### src/rtl/borg_plane_scanner.sv
// PWM scan engine for the Farbborg LED cube: fetches brightness bytes plane by
// plane, thresholds them against the PWM step and drives the latch/plane shift chains.
module borg_plane_scanner #(
    parameter int PLANES      = 5,
    parameter int LATCHES     = 8,
    parameter int PWM_STEPS   = 255,
    parameter int DISP_CYCLES = 64,
    parameter int ADR_W       = 6
) (
    input  logic             clk,
    input  logic             reset,
    input  logic             enable,
    output logic [ADR_W-1:0] buf_adr,
    input  logic [63:0]      buf_dat,
    output logic             frame_done,
    output logic             lsr_clr,
    output logic             lsr_d,
    output logic             lsr_c,
    output logic [7:0]       latch_data,
    output logic             psr_c,
    output logic             psr_d,
    output logic             col_enable
);

    localparam int PL_W = (PLANES > 1) ? $clog2(PLANES) : 1;
    localparam int LT_W = (LATCHES > 1) ? $clog2(LATCHES) : 1;
    localparam int DC_W = (DISP_CYCLES > 1) ? $clog2(DISP_CYCLES) : 1;

    typedef enum logic [2:0] {
        IDLE,
        PSR_SET,
        PSR_CLK,
        LSR_CLR,
        FETCH,
        DATA,
        LCLK,
        DISP
    } state_t;

    state_t            state_reg, state_next;
    logic [PL_W-1:0]   plane_reg, plane_next;
    logic [7:0]        step_reg, step_next;
    logic [LT_W-1:0]   latch_reg, latch_next;
    logic [DC_W-1:0]   disp_reg, disp_next;
    logic              need_psr_reg, need_psr_next;
    logic              frame_done_next;
    logic [ADR_W-1:0]  adr_next;
    logic [7:0]        hit;

    genvar gi;
    generate
        for (gi = 0; gi < 8; gi++) begin : g_cmp
            assign hit[gi] = buf_dat[8*gi +: 8] > step_reg;
        end
    endgenerate

    always_comb begin
        state_next      = state_reg;
        plane_next      = plane_reg;
        step_next       = step_reg;
        latch_next      = latch_reg;
        disp_next       = disp_reg;
        need_psr_next   = need_psr_reg;
        frame_done_next = 1'b0;

        case (state_reg)
            IDLE: begin
                // A resume mid-plane skips the plane shift; a new plane needs it.
                if (enable) begin
                    state_next = need_psr_reg ? PSR_SET : LSR_CLR;
                end
            end
            PSR_SET: begin
                need_psr_next = 1'b0;
                state_next    = PSR_CLK;
            end
            PSR_CLK: state_next = LSR_CLR;
            LSR_CLR: begin
                latch_next = '0;
                state_next = FETCH;
            end
            FETCH: state_next = DATA;
            DATA:  state_next = LCLK;
            LCLK: begin
                if (latch_reg == LT_W'(LATCHES - 1)) begin
                    disp_next  = '0;
                    state_next = DISP;
                end else begin
                    latch_next = latch_reg + 1'b1;
                    state_next = FETCH;
                end
            end
            DISP: begin
                if (disp_reg == DC_W'(DISP_CYCLES - 1)) begin
                    if (step_reg == 8'(PWM_STEPS - 1)) begin
                        step_next     = '0;
                        need_psr_next = 1'b1;
                        state_next    = PSR_SET;
                        if (plane_reg == PL_W'(PLANES - 1)) begin
                            plane_next      = '0;
                            frame_done_next = 1'b1;
                        end else begin
                            plane_next = plane_reg + 1'b1;
                        end
                    end else begin
                        step_next  = step_reg + 1'b1;
                        state_next = LSR_CLR;
                    end
                    if (!enable) begin
                        state_next = IDLE;
                    end
                end else begin
                    disp_next = disp_reg + 1'b1;
                end
            end
            default: state_next = IDLE;
        endcase

        adr_next = ADR_W'(int'(plane_next) * LATCHES + int'(latch_next));
    end

    // Outputs are decoded from the state being entered so they line up with it.
    always_ff @(posedge clk) begin
        if (reset) begin
            state_reg    <= IDLE;
            plane_reg    <= '0;
            step_reg     <= '0;
            latch_reg    <= '0;
            disp_reg     <= '0;
            need_psr_reg <= 1'b1;
            buf_adr      <= '0;
            frame_done   <= 1'b0;
            lsr_clr      <= 1'b0;
            lsr_d        <= 1'b0;
            lsr_c        <= 1'b0;
            latch_data   <= '0;
            psr_c        <= 1'b0;
            psr_d        <= 1'b0;
            col_enable   <= 1'b0;
        end else begin
            state_reg    <= state_next;
            plane_reg    <= plane_next;
            step_reg     <= step_next;
            latch_reg    <= latch_next;
            disp_reg     <= disp_next;
            need_psr_reg <= need_psr_next;
            frame_done   <= frame_done_next;
            psr_c        <= (state_next == PSR_CLK);
            lsr_clr      <= (state_next == LSR_CLR);
            lsr_c        <= (state_next == LCLK);
            col_enable   <= (state_next == DISP);
            if (state_next == PSR_SET) begin
                psr_d <= (plane_next == '0);
            end
            if (state_next == FETCH) begin
                buf_adr <= adr_next;
            end
            if (state_next == DATA) begin
                lsr_d <= (latch_next == '0);
            end
            // buf_dat is valid during DATA, one cycle after the FETCH address.
            if (state_reg == DATA) begin
                latch_data <= hit;
            end
        end
    end

endmodule

### config.mk
export PLATFORM = ihp-sg13g2
export DESIGN_NAME = borg_plane_scanner
export DESIGN_NICKNAME = d
export VERILOG_FILES = /design/src/rtl/borg_plane_scanner.sv
export SDC_FILE = /design/constraint.sdc
export NUM_CORES = 1
export LEC_CHECK = 0
export BUFFER_PORTS_ARGS = -buffer_cell sg13g2_buf_2
export CAP_MARGIN = 40
export CORE_UTILIZATION = 50
export DETAILED_ROUTE_END_ITERATION = 7
export PLACE_DENSITY = 0.78
export SKIP_LAST_GASP = 1
export SYNTH_ARGS = -nofsm -noshare
export SYNTH_HDL_FRONTEND = slang
export SYNTH_SLANG_ARGS = --single-unit
### constraint.sdc
create_clock -name clk -period 1.4 [get_ports clk]
set_input_delay 0.07 -clock clk [delete_from_list [all_inputs] [get_ports clk]]
set_output_delay 0.07 -clock clk [all_outputs]
set_load 0.05 [all_outputs]
### ihp-sg13g2_excerpts/config.mk
# Some lines of ihp-sg13g2/config.mk
# A value set with ?= is a default, which the design's own settings replace.
export DONT_USE_CELLS += \
sg13g2_lgcp_1 \
sg13g2_sighold \
sg13g2_slgcp_1 \
sg13g2_dfrbp_2
export IO_PLACER_V ?= Metal2
export IO_PLACER_H ?= Metal3
export CORE_MARGIN ?= 17.5
export PLACE_DENSITY ?= 0.65
export MIN_ROUTING_LAYER    ?= Metal2
export MAX_ROUTING_LAYER    ?= Metal5
### ihp-sg13g2_excerpts/tech.lef
# Some lines of ihp-sg13g2/lef/sg13g2_tech.lef
LAYER Metal1
  TYPE ROUTING ;
  DIRECTION HORIZONTAL ;
  PITCH 0.42 ;
  WIDTH 0.16 ;
END Metal1
LAYER Metal2
  TYPE ROUTING ;
  DIRECTION VERTICAL ;
  PITCH 0.48 ;
  WIDTH 0.20 ;
END Metal2
LAYER Metal3
  TYPE ROUTING ;
  DIRECTION HORIZONTAL ;
  PITCH 0.42 ;
  WIDTH 0.20 ;
END Metal3
LAYER Metal4
  TYPE ROUTING ;
  DIRECTION VERTICAL ;
  PITCH 0.48 ;
  WIDTH 0.20 ;
END Metal4
LAYER Metal5
  TYPE ROUTING ;
  DIRECTION HORIZONTAL ;
  PITCH 0.42 ;
  WIDTH 0.20 ;
END Metal5
# Some lines of ihp-sg13g2/lef/sg13g2_stdcell.lef
SITE CoreSite
  CLASS CORE ;
  SIZE 0.48 BY 3.78 ;
END CoreSite
### ihp-sg13g2_excerpts/setRC.tcl
# Some lines of ihp-sg13g2/setRC.tcl
# Resistance in kohm and capacitance in pF, per um of wire. Final timing uses extracted values instead.
set_layer_rc -layer Metal2 -resistance 2.53519E-03 -capacitance 1.69121E-04
set_layer_rc -layer Metal3 -resistance 1.54329E-03 -capacitance 1.82832E-04
set_layer_rc -layer Metal4 -resistance 6.31424E-04 -capacitance 1.66454E-04
set_layer_rc -layer Metal5 -resistance 6.84051E-04 -capacitance 8.57431E-05
set_wire_rc -signal -resistance 2.07259E-03 -capacitance 1.73072E-04
set_wire_rc -clock -resistance 2.48603E-03 -capacitance 1.44812E-04
### ihp-sg13g2_excerpts/cells.lib
/* Excerpt of the cell library that the flow read, with its values unchanged. It holds, for a
   selection of cell families, the type with the most total area after synthesis of run 1. It also
   covers part of the worst setup path after synthesis of run 1. Some of that path's arcs have their
   delay table, with only the index points near the path's slews and loads. Of an arc's conditions,
   only those that set its delay on the path are kept. The other tables are samples, cut to their
   first index points. Everything else is left out. */
/* ihp-sg13g2/lib/sg13g2_stdcell_typ_1p20V_25C.lib */
library (sg13g2_stdcell_typ_1p20V_25C) {
  delay_model : table_lookup;
  capacitive_load_unit (1,pf);
  leakage_power_unit : "1pW";
  time_unit : "1ns";
  voltage_unit : "1V";
  nom_temperature : 25;
  nom_voltage : 1.2;
  operating_conditions (sg13g2_stdcell_typ_1p20V_25C) {
    process : 1;
    temperature : 25;
    voltage : 1.2;
  }
  lu_table_template (TIMING_DELAY_7x7ds1) {
    variable_1 : input_net_transition;
    variable_2 : total_output_net_capacitance;
  }
  power_lut_template (passive_POWER_7x1ds1) {
    variable_1 : input_transition_time;
  }
  cell (sg13g2_a21oi_1) {
    area : 9.072;
    cell_leakage_power : 114.477;
    pin (Y) {
      direction : "output";
      function : "!((A1*A2)+B1)";
      max_capacitance : 0.3;
    }
    pin (A1) {
      direction : "input";
      capacitance : 0.00301392;
      rise_capacitance : 0.00298592;
      fall_capacitance : 0.00304192;
    }
    pin (A2) {
      direction : "input";
      capacitance : 0.00304949;
      rise_capacitance : 0.00309582;
      fall_capacitance : 0.00300316;
    }
    pin (B1) {
      direction : "input";
      capacitance : 0.00287829;
      rise_capacitance : 0.0029488;
      fall_capacitance : 0.00280779;
    }
  }
  cell (sg13g2_and4_1) {
    area : 14.5152;
    pin (X) {
      direction : "output";
      function : "(A*B*C*D)";
      max_capacitance : 0.3;
      timing () {
        related_pin : "B";
        timing_sense : positive_unate;
        timing_type : combinational;
        cell_rise (TIMING_DELAY_7x7ds1) {
          index_1 ("0.0186, 0.0966");
          index_2 ("0.001, 0.0234, 0.039");
          values ( \
            "0.127583, 0.210797, 0.255763", \
            "0.157046, 0.240545, 0.285983" \
          );
        }
      }
    }
    pin (A) {
      direction : "input";
      capacitance : 0.00236977;
      rise_capacitance : 0.0023564;
      fall_capacitance : 0.00238314;
    }
    pin (B) {
      direction : "input";
      capacitance : 0.00249579;
      rise_capacitance : 0.00253026;
      fall_capacitance : 0.00246131;
    }
    pin (C) {
      direction : "input";
      capacitance : 0.00249119;
      rise_capacitance : 0.00253497;
      fall_capacitance : 0.00244741;
    }
    pin (D) {
      direction : "input";
      capacitance : 0.00249915;
      rise_capacitance : 0.00255237;
      fall_capacitance : 0.00244592;
    }
  }
  cell (sg13g2_buf_8) {
    area : 23.5872;
    pin (X) {
      direction : "output";
      function : "A";
      max_capacitance : 2.4;
      timing () {
        related_pin : "A";
        timing_sense : positive_unate;
        timing_type : combinational;
        cell_rise (TIMING_DELAY_7x7ds1) {
          index_1 ("0.0186, 0.0966");
          index_2 ("0.001, 0.1872, 0.312");
          values ( \
            "0.0558704, 0.128711, 0.172578", \
            "0.0936785, 0.167695, 0.211413" \
          );
        }
      }
    }
    pin (A) {
      direction : "input";
      capacitance : 0.00856578;
      rise_capacitance : 0.00870885;
      fall_capacitance : 0.00842272;
    }
  }
  cell (sg13g2_dfrbpq_1) {
    area : 48.9888;
    cell_leakage_power : 510.516;
    pin (Q) {
      direction : "output";
      function : "IQ";
      max_capacitance : 0.3;
    }
    pin (CLK) {
      direction : "input";
      capacitance : 0.00276968;
      rise_capacitance : 0.00296935;
      fall_capacitance : 0.00253673;
      internal_power () {
        rise_power (passive_POWER_7x1ds1) {
          index_1 ("0.0186, 0.0966, 0.174");
          values ( \
            "0.0110468, 0.0106605, 0.0106869" \
          );
        }
      }
    }
    pin (D) {
      direction : "input";
      capacitance : 0.00141962;
      rise_capacitance : 0.00140953;
      fall_capacitance : 0.00142972;
    }
    pin (RESET_B) {
      direction : "input";
      capacitance : 0.00508666;
      rise_capacitance : 0.00509659;
      fall_capacitance : 0.00507838;
    }
    ff (IQ,IQN) {
      clear : "RESET_B'";
      clocked_on : "CLK";
      next_state : "D";
    }
  }
  cell (sg13g2_nand2b_1) {
    area : 9.072;
    cell_leakage_power : 128.618;
    pin (Y) {
      direction : "output";
      function : "!(!A_N*B)";
      max_capacitance : 0.3;
    }
    pin (A_N) {
      direction : "input";
      capacitance : 0.00224218;
      rise_capacitance : 0.0022721;
      fall_capacitance : 0.00221226;
    }
    pin (B) {
      direction : "input";
      capacitance : 0.00302537;
      rise_capacitance : 0.00314371;
      fall_capacitance : 0.00290704;
    }
  }
  cell (sg13g2_nand4_1) {
    area : 10.8864;
    pin (Y) {
      direction : "output";
      function : "!(A*B*C*D)";
      max_capacitance : 0.3;
      timing () {
        related_pin : "D";
        timing_sense : negative_unate;
        timing_type : combinational;
        cell_fall (TIMING_DELAY_7x7ds1) {
          index_1 ("0.0186, 0.0966");
          index_2 ("0.001, 0.0234, 0.039");
          values ( \
            "0.0829563, 0.26089, 0.383439", \
            "0.108794, 0.289985, 0.412895" \
          );
        }
      }
    }
    pin (A) {
      direction : "input";
      capacitance : 0.00287103;
      rise_capacitance : 0.00290247;
      fall_capacitance : 0.00283958;
    }
    pin (B) {
      direction : "input";
      capacitance : 0.00301034;
      rise_capacitance : 0.00310698;
      fall_capacitance : 0.00291369;
    }
    pin (C) {
      direction : "input";
      capacitance : 0.00302907;
      rise_capacitance : 0.00313842;
      fall_capacitance : 0.00291972;
    }
    pin (D) {
      direction : "input";
      capacitance : 0.00299934;
      rise_capacitance : 0.00312127;
      fall_capacitance : 0.00287742;
    }
  }
  cell (sg13g2_nor2_1) {
    area : 7.2576;
    cell_leakage_power : 82.9235;
    pin (Y) {
      direction : "output";
      function : "!(A+B)";
      max_capacitance : 0.3;
    }
    pin (A) {
      direction : "input";
      capacitance : 0.00304068;
      rise_capacitance : 0.00301218;
      fall_capacitance : 0.00306918;
    }
    pin (B) {
      direction : "input";
      capacitance : 0.00291906;
      rise_capacitance : 0.00299277;
      fall_capacitance : 0.00284534;
    }
  }
  cell (sg13g2_nor2_2) {
    area : 10.8864;
    pin (Y) {
      direction : "output";
      function : "!(A+B)";
      max_capacitance : 0.3;
      timing () {
        related_pin : "B";
        timing_sense : negative_unate;
        timing_type : combinational;
        cell_rise (TIMING_DELAY_7x7ds1) {
          index_1 ("0.0186, 0.0966");
          index_2 ("0.001, 0.0234");
          values ( \
            "0.0310609, 0.0993172", \
            "0.0515849, 0.133242" \
          );
        }
      }
    }
    pin (A) {
      direction : "input";
      capacitance : 0.00580332;
      rise_capacitance : 0.0057576;
      fall_capacitance : 0.00584904;
    }
    pin (B) {
      direction : "input";
      capacitance : 0.00560432;
      rise_capacitance : 0.00575112;
      fall_capacitance : 0.00545751;
    }
  }
  cell (sg13g2_o21ai_1) {
    area : 9.072;
    cell_leakage_power : 126.64;
    pin (Y) {
      direction : "output";
      function : "!((A1+A2)*B1)";
      max_capacitance : 0.3;
    }
    pin (A1) {
      direction : "input";
      capacitance : 0.00337155;
      rise_capacitance : 0.00346418;
      fall_capacitance : 0.00327892;
    }
    pin (A2) {
      direction : "input";
      capacitance : 0.0033406;
      rise_capacitance : 0.00352754;
      fall_capacitance : 0.00315366;
    }
    pin (B1) {
      direction : "input";
      capacitance : 0.00320963;
      rise_capacitance : 0.00329962;
      fall_capacitance : 0.00311964;
    }
  }
  cell (sg13g2_xnor2_1) {
    area : 14.5152;
    pin (Y) {
      direction : "output";
      function : "!(A^B)";
      max_capacitance : 0.3;
      timing () {
        related_pin : "B";
        timing_sense : positive_unate;
        timing_type : combinational;
        when : "A";
        cell_fall (TIMING_DELAY_7x7ds1) {
          index_1 ("0.0186, 0.0966, 0.174, 0.3294");
          index_2 ("0.001, 0.0234");
          values ( \
            "0.0719399, 0.16319", \
            "0.103958, 0.197621", \
            "0.124748, 0.219568", \
            "0.154555, 0.252014" \
          );
        }
      }
    }
    pin (A) {
      direction : "input";
      capacitance : 0.00562179;
      rise_capacitance : 0.00565498;
      fall_capacitance : 0.0055886;
    }
    pin (B) {
      direction : "input";
      capacitance : 0.00508831;
      rise_capacitance : 0.00510961;
      fall_capacitance : 0.00506701;
    }
  }
}
; Word-level counts from Yosys, hierarchy flattened
; Index checks and enable logic that the tools add are counted.
[totals]
ff_bits = 45
inputBits = 67
out_inout_bits = 21
word_cells = 83
[op_classes]
add_sub_neg = 5
n_lt_le_gt_ge = 8
n_eq_ne = 22
mux = 21
bitwise = 3
reduce_logical = 9
[ops]
columns = op, count
row1 = $gt 8x8->1, 8
row2 = $eq 3x3->1 const B, 10
row3 = $mux 3, 8
row4 = $pmux 3 s8, 1
row5 = $eq 3x2->1 const B, 4
row6 = $mux 6, 2
row7 = $pmux 6 s2, 1
row8 = $logic_not 3->1, 3
row9 = $add 8x1->8 const B, 1
row10 = $eq 8x8->1 const B, 1
row11 = $mux 8, 1
row12 = $ne 2x2->1 const B, 4
row13 = $add 3x1->3 const B, 2
row14 = $add 6x1->6 const B, 1
row15 = $add 6x3->6, 1
row16 = $eq 3x1->1 const B, 2
row17 = $eq 6x6->1 const B, 1
row18 = $mux 2, 3
row19 = $pmux 3 s2, 1
row20 = $reduce_and 3->1, 2
row21 = $reduce_bool 2->1, 2
row22 = $reduce_or 4->1, 1
row23 = $mux 1, 3
row24 = $not 1->1, 3
row25 = other kinds (2), 2

; Depth between registers and ports, before layout
; Gate-level depths: netlist of run 1.
[depth]
word_depth = 6
depth_mapped = 10
depth_no_buf = 6

; Worst setup path before layout of run 1
; Ideal clock, no wire load.
[synth_timing]
kind = flip-flop to flip-flop
start = register state_reg[2]
end = register step_reg[6]
setup_ns = 0.121
t_arrival_ns = 1.223
required_ns = 1.279
setup_slack_ns = 0.056
path_stages_with_launch = 11
path_buffers = 4
synth_period_minus_slack_ns = 1.344
cell_sequence = dfrbpq_1 > buf_8 > and3_1 > buf_8 > and4_1 > buf_8 > and4_1 > buf_8 > nand4_1 > xnor2_1 > nor2_2
[synth_via]
elab_chain_cells = 2
[synth_rtl]
columns = element, line_no
row1 = "start, declared", 40  ; state_t state_reg, state_next;
row2 = "start signal, assigned", 141  ; state_reg <= state_next;
row3 = $eq 3x3->1, 66  ; case (state_reg)
row4 = $reduce_and 2->1 (no line), --
row5 = "end signal, assigned", 143  ; step_reg <= step_next;
row6 = "end, declared", 42  ; logic [7:0] step_reg, step_next;
; Every way passes these cells.
; A chain may end at the register's enable or synchronous reset.

; Final worst setup path of run 1
[layout_timing]
start = register disp_reg[2]
end = register buf_adr[5]
[layout_via]
elab_chain_cells = 4
word_cells_on_any_way = 7
cone_classes = add/sub: 1 / eq/ne: 2 / mux: 4
[layout_rtl]
columns = element, line_no
row1 = "start, declared", 44  ; logic [DC_W-1:0] disp_reg, disp_next;
row2 = "start signal, assigned", 145  ; disp_reg <= disp_next;
row3 = $eq 6x6->1 (*), 94  ; if (disp_reg == DC_W'(DISP_CYCLES - 1)) begin
row4 = $mux 3, 94
row5 = $mux 3 or $pmux 3 s8 (tied branches), 66
row6 = $add 6x3->6 or $eq 3x3->1 (tied branches), "119, 155"
row7 = "end signal, assigned", 156  ; buf_adr <= adr_next;
row8 = "end, declared", 13  ; output logic [ADR_W-1:0] buf_adr,
; Every way passes the cells marked *; elsewhere a longest branch is shown, timed or not.

; Cells and area after synthesis of run 1, for the excerpt's cell types
[synth_cell_usage]
columns = cell, count, area_um2
row1 = dfrbpq_1, 45, 2204.5
row2 = o21ai_1, 52, 471.7
row3 = a21oi_1, 36, 326.6
row4 = nor2_1, 42, 304.8
row5 = nand2b_1, 33, 299.4
row6 = buf_8, 7, 165.1
row7 = xnor2_1, 7, 101.6
row8 = nand4_1, 8, 87.1
row9 = and4_1, 3, 43.5
row10 = nor2_2, 1, 10.9
row11 = types not in the excerpt (22), 205, 1910.0
row12 = all cells, 439, 5925.3

; Cell delays on the worst setup path before layout of run 1
; Ideal clock, no wire load.
[synth_launch]
kind = flip-flop to flip-flop
launch_clk_at_ns = 0.0000
[synth_path_arcs]
columns = cell, arc, edge_in_out, in_slew_ns, fanout, load_pF, arc_delay_ns, t_out_ns
row1 = dfrbpq_1, CLK to Q, rise to rise, 0.0000, 1, 0.0087, 0.1698, 0.1698
row2 = buf_8, A to X, rise to rise, 0.0467, 7, 0.0212, 0.0775, 0.2472
row3 = and3_1, A to X, rise to rise, 0.0254, 1, 0.0087, 0.1187, 0.3660
row4 = buf_8, A to X, rise to rise, 0.0538, 7, 0.0200, 0.0804, 0.4464
row5 = and4_1, B to X, rise to rise, 0.0251, 1, 0.0087, 0.1587, 0.6051
row6 = buf_8, A to X, rise to rise, 0.0608, 5, 0.0196, 0.0837, 0.6887
row7 = and4_1, D to X, rise to rise, 0.0253, 1, 0.0087, 0.1706, 0.8593
row8 = buf_8, A to X, rise to rise, 0.0609, 4, 0.0144, 0.0817, 0.9410
row9 = nand4_1, D to Y, rise to fall, 0.0228, 1, 0.0051, 0.1167, 1.0577
row10 = xnor2_1, B to Y, fall to fall, 0.0980, 1, 0.0055, 0.1230, 1.1807
row11 = nor2_2, B to Y, fall to rise, 0.0568, 1, 0.0014, 0.0425, 1.2232
[synth_capture]
t_arrival_ns = 1.2232
required_ns = 1.2789
setup_slack_ns = 0.0557

==> results.py, run 1 <==
metrics = {
    "status": {
        "status": "finished clean",
    },
    "synthesis": {
        "yosysMostFrequentCell": "o21ai_1",
        "synth_area_leaders": "dfrbpq_1, o21ai_1, a21oi_1, nor2_1, nand2b_1",
        "ys.flop_type": "dfrbpq_1",
        "synthCells": 439,
        "yosys_warnings": 1,
        "synthDistinctLibCells": 32,
        "synth_top_area_frac": 0.372,
        "synth.cell_area_um2": 5930,
        "yosysTopAreaCell": "dfrbpq_1",
        "ys_top_cells_by_count": "o21ai_1, dfrbpq_1, nor2_1",
        "synth_seq_area_share": 0.372,
        "avgSynthCellArea_um2": 13.5,
        "synth-seq-cells": 45,
    },
    "setup_path": {
        "criticalPathCategory": "register to register",
        "cp_cell_sequence": "and3_2 -> and4_2 -> buf_2 -> and2_1 -> o21ai_1 -> a221oi_1 -> a21oi_1",
        "cp_slowest_cell": "and4_2",
        "cp.required_ns": 1.50,
        "critPathLaunchType": "register",
        "critical_path_arrival_ns": 1.42,
        "critPathTopFamily": "simple AND/OR/NAND/NOR gates",
        "end_kind": "register",
        "max_stage_delay_ns": 0.23,
        "crit_fanout": 5,
        "cp_num_buf_inv": 1,
    },
    "clocking": {
        "cts_buffer_depth": 2,
        "holdBufCountCts": 0,
        "cts_root_buffer": "buf_4",
        "h-tree-depth": 3,
        "clk_latency_ns": 0.23,
        "clkTransAtPathRegs_ns": 0.04,
        "clock_sink_count": 45,
        "numCtsBuffers": 9,
        "cts_tree": "built",
    },
    "timing": {
        "finalCriticalPeriod_ns": 1.32,
        "worst_pin_slew_ns": 0.187,
        "skew_ns": 0.00584,
        "final.period_utilization": 0.944,
        "hold_slack_ns": 0.0299,
        "drv_slew": 0,
        "setup_slack_ns": 0.0784,
        "slew_headroom": 0.925,
        "drv_fanout": 0,
        "hold_viol_final": 0,
        "max_freq_ghz": 0.757,
        "setup_viol": 0,
    },
    "drt": {
        "drtPass1Iterations": 4,
        "vias": 3384,
        "via_per_inst": 5.76,
        "detail_route.wl_per_cell_um": 21.9,
        "drc": 0,
        "antenna_left": 0,
        "initialDrtViolationCount": 341,
        "wl_um": 12900,
    },
    "placement": {
        "place_inst": 572,
        "place_ws_ns": 0.0312,
        "place.detailed.hpwl_um": 10700,
        "gp_congestion": 0.465,
        "port_buffers": 87,
    },
    "floorplanning": {
        "die_w_um": 144,
        "dieArea_um2": 20700,
        "std_cell_rows": 28,
        "die_h_um": 144,
        "core_um2": 11500,
        "start_util": 0.516,
        "io-pin-count": 88,
        "taps": 0,
    },
    "power": {
        "combPwrFrac": 0.153,
        "powerDensity_nw_per_um2": 390,
        "power.net_switching_uw": 555,
        "seq_power_share": 0.658,
        "p_total_uw": 2780,
        "p_clk_frac": 0.189,
        "cellInternalPower_uw": 2220,
        "peakVddDrop_uv": 4410,
        "p_leak_uw": 0.294,
        "p_sw_frac": 0.200,
    },
    "global_routing": {
        "grt-ovfl-total": 0,
        "grt_pass1_wl_um": 20300,
        "grt_pass1_vias": 3216,
        "grt_start_max_net_pins": 9,
        "antenna_found_initial": 0,
        "grt_usage": 0.0855,
    },
    "finish": {
        "area_delta_synth_final_pct": 20.1,
        "nNetsFinal": 653,
        "n_antenna_cell": 0,
        "drive_gt1_frac": 0.198,
        "fin_cells": 587,
    },
    "hold_path": {
        "hold_class": "input pin to register",
    },
    "run": {
        "cap_violations": 0,
    },
}
## cells in the final DEF (no fill, tap or decap), types with 21 or more instances in the layout
cell and count:
nand2b_1 33, buf_1 31, inv_1 30, nor2b_1 21
o21ai_1 52, tiehi 45, buf_2 96, nor2_1 42
nand2_1 31, a21oi_1 35, dfrbpq_1 44
## what timing repair did
item | in CTS | in global routing
resized for setup | 0 | 11
endpoints found under the setup margin | 0 | 20
setup buffers | 0 | 3
## final timing paths
check | end | start | depth (start not counted) | slack (ns)
min reg2reg | latch_data[0]$_SDFFE_PP0P_ | latch_data[0]$_SDFFE_PP0P_ | 2 | 0.31
max | buf_adr[5]$_SDFFE_PP0P_ | disp_reg[2]$_SDFFE_PP0P_ | 7 | 0.08
min | disp_reg[1]$_SDFFE_PP0P_ | reset | 2 | 0.03
max reg2reg | buf_adr[5]$_SDFFE_PP0P_ | disp_reg[2]$_SDFFE_PP0P_ | 7 | 0.08
## through the flow
step	setup TNS, ns	area, um2	util
2_1_floorplan	0	6250	-
3_3_place_gp	0	6910	0.602
3_5_place_dp	0	6910	0.602
4_1_cts	0	7060	0.615
5_1_grt	-0.0215	7120	0.620
6_report	0	7120	0.620
## power groups by stage
| stage | registers [uW] | clock network (uW) | logic (uW) |
|---|---|---|---|
| global route | 1830 | 594 | 467 |
| floorplan | 1900 | 0 | 208 |
| detailed placement | 1850 | 0 | 414 |
| CTS | 1830 | 544 | 415 |
| finish | 1830 | 526 | 424 |
| global placement | 1850 | 0 | 408 |
## metal layers
| metal | wire (um) | GRT usage |
|---|---|---|
| Metal2 | 6960 | 0.223 |
| Metal3 | 5340 | 0.129 |
| Metal4 | 554 | 0 |
| Metal5 | 0 | 0 |
## layout make-up
class / instances / area (um2)
clock buffers: 9 / 131
flip-flops and latches: 45 / 2210
multi-input cells: 330 / 3190
inverters: 28 / 154
clock inverters: 3 / 16.3
tie cells: 45 / 327
fillers: 671 / 4360
repair buffers: 127 / 1100
## kinds of logic (layout without fill, tap and decap cells)
kind of cell / after synthesis / count (layout) / synth area share
AND/OR/NAND/NOR: 195 / 195 / 0.293
flip-flops: 45 / 45 / 0.372
AO/OA/AOI/OAI: 126 / 126 / 0.218
multiplexers: 1 / 1 / 0.00306
XOR/XNOR: 8 / 8 / 0.0196
buffers and inverters: 63 / 167 / 0.0928
other: 1 / 45 / 0.00122
No activity file was read; power rests on OpenSTA's default activity.
==> run 2, diff against run 1 <==
--- a/config.mk
+++ b/config.mk
@@ -7,9 +7,10 @@
 export LEC_CHECK = 0
 export BUFFER_PORTS_ARGS = -buffer_cell sg13g2_buf_2
 export CAP_MARGIN = 40
-export CORE_UTILIZATION = 50
+export CORE_UTILIZATION = 40
+export CTS_CLUSTER_SIZE = 5
 export DETAILED_ROUTE_END_ITERATION = 7
-export PLACE_DENSITY = 0.78
+export MAX_ROUTING_LAYER = Metal4
 export SKIP_LAST_GASP = 1
 export SYNTH_ARGS = -nofsm -noshare
 export SYNTH_HDL_FRONTEND = slang
==> run 2 against run 1 <==
Net effect:
- design area about the same
- core utilization down 12 points
- power about the same
- count of clock-buffer cells in the layout unchanged
- non-clock buffer count up 2
- global-route usage up 1.7 points
==> results.py, run 2 (same netlist as run 1, synthesis figures left out) <==
metrics = {
    "timing": {
        "skew_ns": 0.00427,
        "hold_slack_ns": 0.0250,
        "worst_pin_slew_ns": 0.235,
        "slew_headroom": 0.906,
        "final.period_utilization": 0.952,
        "setup-tns-final_ns": 0,
        "drv_slew": 0,
        "setup_viol": 0,
        "finalCriticalPeriod_ns": 1.33,
        "drv_fanout": 0,
        "max_freq_ghz": 0.750,
        "hold_viol_final": 0,
        "rsz0062_at_grt": "yes",
    },
    "global_routing": {
        "grt_pass1_vias": 3382,
        "grt-ovfl-total": 0,
        "antenna_found_initial": 0,
        "grt_usage": 0.103,
        "grt_pass1_wl_um": 21100,
        "grt_start_max_net_pins": 9,
    },
    "clocking": {
        "holdBufCountCts": 0,
        "clk_latency_ns": 0.22,
        "clkTransAtPathRegs_ns": 0.04,
        "cts_buffer_depth": 2,
        "h-tree-depth": 3,
        "cts_root_buffer": "buf_4",
        "clock_sink_count": 45,
        "cts_tree": "built",
        "numCtsBuffers": 9,
    },
    "floorplanning": {
        "core_um2": 14200,
        "die_h_um": 157,
        "io-pin-count": 88,
        "taps": 0,
        "dieArea_um2": 24600,
        "start_util": 0.416,
        "std_cell_rows": 31,
        "die_w_um": 157,
    },
    "drt": {
        "initialDrtViolationCount": 169,
        "detail_route.wl_per_cell_um": 22.6,
        "wl_um": 13300,
        "drtPass1Iterations": 4,
        "via_per_inst": 5.69,
        "vias": 3350,
        "drc": 0,
        "antenna_left": 0,
    },
    "setup_path": {
        "critPathLaunchType": "register",
        "crit_fanout": 6,
        "cp.required_ns": 1.51,
        "critical_path_arrival_ns": 1.44,
        "reg2reg_from": "disp_reg[0]$_SDFFE_PP0P_",
        "crit_start": "disp_reg[0]$_SDFFE_PP0P_",
        "end_kind": "register",
        "criticalPathCategory": "register to register",
    },
    "finish": {
        "final_util": 0.500,
        "n_antenna_cell": 0,
        "drive_gt1_frac": 0.190,
        "mostFrequentLayoutCells": "buf_2, o21ai_1, tiehi, dfrbpq_1, nor2_1",
        "area_delta_synth_final_pct": 20.2,
        "finish.instance_area_um2": 7120,
        "nNetsFinal": 655,
        "final_common_cell": "buf_2",
        "final.fill_count": 894,
    },
    "power": {
        "peakVddDrop_uv": 6580,
        "p_total_uw": 2770,
        "p_leak_uw": 0.465,
        "powerDensity_nw_per_um2": 389,
    },
    "hold_path": {
        "min_from": "reset",
        "hold_class": "input pin to register",
    },
    "placement": {
        "place.detailed.hpwl_um": 11100,
        "place_area_um2": 6930,
        "port_buffers": 87,
        "gp_congestion": 0.585,
    },
    "status": {
        "status": "finished clean",
    },
    "run": {
        "cap_violations": 0,
    },
}
[run 2: changes by cell type in the layout (fill, tap and decap cells not counted), moves of 2 or more]
| cell | change |
|---|---|
| buf_1 | +3 |
| nor3_1 | +2 |
| buf_2 | -2 |
| nor3_2 | -2 |
[run 2: critical path: stages (launching register included)]
cell and delay [ns]:
dfrbpq_2 0.22, and3_1 0.16, buf_2 0.11, nand3_1 0.15, a221oi_1 0.21, nand3b_1 0.13, mux2_1 0.15, and2_1 0.08
[run 2: layout make-up]
cell class                 instances  area [um2]  area share
inverter                          28         152      0.0214
clock inverter                     3        16.3     0.00229
tie                               45         327      0.0459
sequential                        45        2210       0.310
timing repair buffer             129        1110       0.156
multi-input combinational        330        3170       0.446
clock buffer                       9         131      0.0183
[run 2: where the power goes]
part | switching (uW) | total [uW] | internal (uW)
registers | 23.5 | 1830 | 1810
logic | 246 | 414 | 167
clock network | 285 | 528 | 243
total | 555 | 2770 | 2220
[run 2: layer usage]
layer / track usage / wire (um)
Metal2: 0.193 / 7220
Metal3: 0.112 / 5580
Metal4: 0 / 534
Metal5: - / 0
[run 2: final timing paths]
path,endpoint,slack (ns),cells past startpoint
worst max-delay path,psr_d$_SDFFE_PP0P_,0.07,7
worst min-delay path,latch_data[4]$_SDFFE_PP0P_,0.02,2
worst max register to register,psr_d$_SDFFE_PP0P_,0.07,7
worst min register to register,lsr_d$_SDFFE_PP0P_,0.31,2
[run 2: through the flow]
| stage | setup slack, ns | instances |
|---|---|---|
| 2_1_floorplan | 0.0557 | 483 |
| 6_report | 0.0670 | 589 |
| 3_5_place_dp | 0.0304 | 574 |
| 3_3_place_gp | 0.0959 | 574 |
| 5_1_grt | -0.0209 | 589 |
| 4_1_cts | 0.0118 | 586 |
[run 2: timing repair]
item	4_1_cts	5_1_grt
setup buffers	0	3
endpoints found under the setup margin	0	17
resized for setup	0	9
==> run 3, diff against run 2 <==
--- a/config.mk
+++ b/config.mk
@@ -7,7 +7,7 @@
 export LEC_CHECK = 0
 export BUFFER_PORTS_ARGS = -buffer_cell sg13g2_buf_2
 export CAP_MARGIN = 40
-export CORE_UTILIZATION = 40
+export CORE_UTILIZATION = 30
 export CTS_CLUSTER_SIZE = 5
 export DETAILED_ROUTE_END_ITERATION = 7
 export MAX_ROUTING_LAYER = Metal4
==> run 3 against run 2 <==
Net effect:
- largest cell class unchanged
- critical path depth down 1
- worst setup slack better by 0.0010 ns
- die area is 25% higher
- maximum frequency about the same
- clock power grew 53%
- hold slack gained 0.075 ns
- design area is 0.92% higher
- via count grew 1.9%
- highest routed layer unchanged
- clock skew is 0.0017 ns lower
==> results.py, run 3 (same netlist as run 1, synthesis figures left out) <==
metrics = {
    "power": {
        "p_clk_frac": 0.264,
        "powerDensity_nw_per_um2": 426,
        "power.net_switching_uw": 601,
        "combPwrFrac": 0.136,
        "p_sw_frac": 0.196,
        "p_leak_uw": 0.769,
        "peakVddDrop_uv": 6050,
        "seq_power_share": 0.599,
        "cellInternalPower_uw": 2460,
    },
    "global_routing": {
        "grt_usage": 0.0854,
        "grt_start_max_net_pins": 9,
        "antenna_found_initial": 0,
        "grt-ovfl-total": 0,
        "grt_pass1_wl_um": 21900,
        "grt_pass1_vias": 3408,
    },
    "finish": {
        "n_antenna_cell": 0,
        "drive_gt1_frac": 0.185,
        "final_common_cell": "buf_2",
        "area_delta_synth_final_pct": 21.3,
        "nNetsFinal": 655,
        "final.fill_count": 1269,
        "mostFrequentLayoutCells": "buf_2, o21ai_1, dfrbpq_1, tiehi, nor2_1",
    },
    "status": {
        "status": "finished clean",
    },
    "floorplanning": {
        "start_util": 0.311,
        "std_cell_rows": 36,
        "die_h_um": 176,
        "core_um2": 19100,
        "die_w_um": 176,
        "dieArea_um2": 30800,
        "io-pin-count": 88,
        "taps": 0,
    },
    "timing": {
        "drv_slew": 0,
        "setup_slack_ns": 0.0680,
        "finalCriticalPeriod_ns": 1.33,
        "hold_viol_final": 0,
        "worst_pin_slew_ns": 0.293,
        "slew_headroom": 0.883,
        "drv_fanout": 0,
        "rsz0062_at_grt": "yes",
        "max_freq_ghz": 0.751,
        "setup_viol": 0,
        "hold_slack_ns": 0.0995,
        "skew_ns": 0.00260,
        "final.period_utilization": 0.951,
    },
    "clocking": {
        "cts_root_buffer": "buf_8",
        "clk_latency_ns": 0.17,
        "clkTransAtPathRegs_ns": 0.03,
        "cts_buffer_depth": 2,
        "clock_sink_count": 45,
        "cts_tree": "built",
        "numCtsBuffers": 9,
        "h-tree-depth": 3,
    },
    "setup_path": {
        "cp_slowest_cell": "dfrbpq_1",
        "cp_num_buf_inv": 0,
        "end_kind": "register",
        "critPathLaunchType": "register",
        "crit_fanout": 6,
        "crit_start": "disp_reg[0]$_SDFFE_PP0P_",
        "reg2reg_from": "disp_reg[0]$_SDFFE_PP0P_",
        "critical_path_arrival_ns": 1.38,
        "cp_cell_sequence": "and3_2 -> and4_2 -> and4_1 -> nand4_1 -> xnor2_1 -> nor2_2",
        "max_stage_delay_ns": 0.23,
        "criticalPathCategory": "register to register",
        "cp.required_ns": 1.45,
        "critPathTopFamily": "simple AND/OR/NAND/NOR gates",
    },
    "drt": {
        "detail_route.wl_per_cell_um": 23.6,
        "wl_um": 13900,
        "vias": 3414,
        "antenna_left": 0,
        "initialDrtViolationCount": 187,
        "via_per_inst": 5.80,
        "drtPass1Iterations": 4,
        "drc": 0,
    },
    "run": {
        "cap_violations": 0,
    },
    "hold_path": {
        "hold_class": "input pin to register",
        "min_from": "reset",
    },
    "placement": {
        "gp_congestion": 0.558,
        "place_ws_ns": 0.0429,
        "place.detailed.hpwl_um": 11600,
        "port_buffers": 87,
    },
}
run 3: changes by cell type in the layout (fill, tap and decap cells not counted), moves of 2 or more:
cell / delta
buf_8: +9
dfrbpq_2: -2
buf_4: -10
dfrbpq_1: +2
run 3: repair_timing:
action | CTS | global route
hold buffers | 0 | 0
setup buffers | 0 | 2
setup endpoints to repair | 0 | 13
resized for setup | 0 | 4
run 3: path summary, 6_finish.rpt:
check,slack (ns),end,cells past startpoint
worst max-delay path,0.07,step_reg[6]$_SDFFE_PP0P_,6
worst min-delay path,0.1,latch_data[4]$_SDFFE_PP0P_,2
worst max register to register,0.07,step_reg[6]$_SDFFE_PP0P_,6
worst min register to register,0.31,lsr_d$_SDFFE_PP0P_,2
run 3: per-layer routing:
layer | global-route usage | wire (um) | part of all wire
Metal5 | - | 0 | 0
Metal4 | 0 | 319 | 0.023
Metal3 | 0.0872 | 5510 | 0.40
Metal2 | 0.168 | 8050 | 0.58
run 3: metrics by stage:
stage	cell area [um2]	std cells	utilization	TNS, ns	power (uW)
2_1_floorplan	6250	483	-	0	2110
3_3_place_gp	6940	575	0.364	0	2260
3_5_place_dp	6940	575	0.364	0	2270
4_1_cts	7170	587	0.376	0	3080
5_1_grt	7190	589	0.377	-0.0177	3180
6_report	7190	589	0.377	0	3060
run 3: layout make-up:
| cell class | count | area, um2 | area share |
|---|---|---|---|
| flip-flops and latches | 45 | 2200 | 0.307 |
| clock inverters | 3 | 16.3 | 0.00227 |
| tie cells | 45 | 327 | 0.0454 |
| multi-input cells | 330 | 3170 | 0.441 |
| inverters | 28 | 152 | 0.0212 |
| clock buffers | 9 | 212 | 0.0295 |
| repair buffers | 129 | 1110 | 0.154 |
run 3: power by group through the flow:
stage | registers, uW | clock network, uW | logic, uW
2_1_floorplan | 1900 | 0 | 208
3_3_place_gp | 1850 | 0 | 413
3_5_place_dp | 1850 | 0 | 416
4_1_cts | 1840 | 826 | 418
5_1_grt | 1840 | 880 | 463
6_report | 1840 | 810 | 417
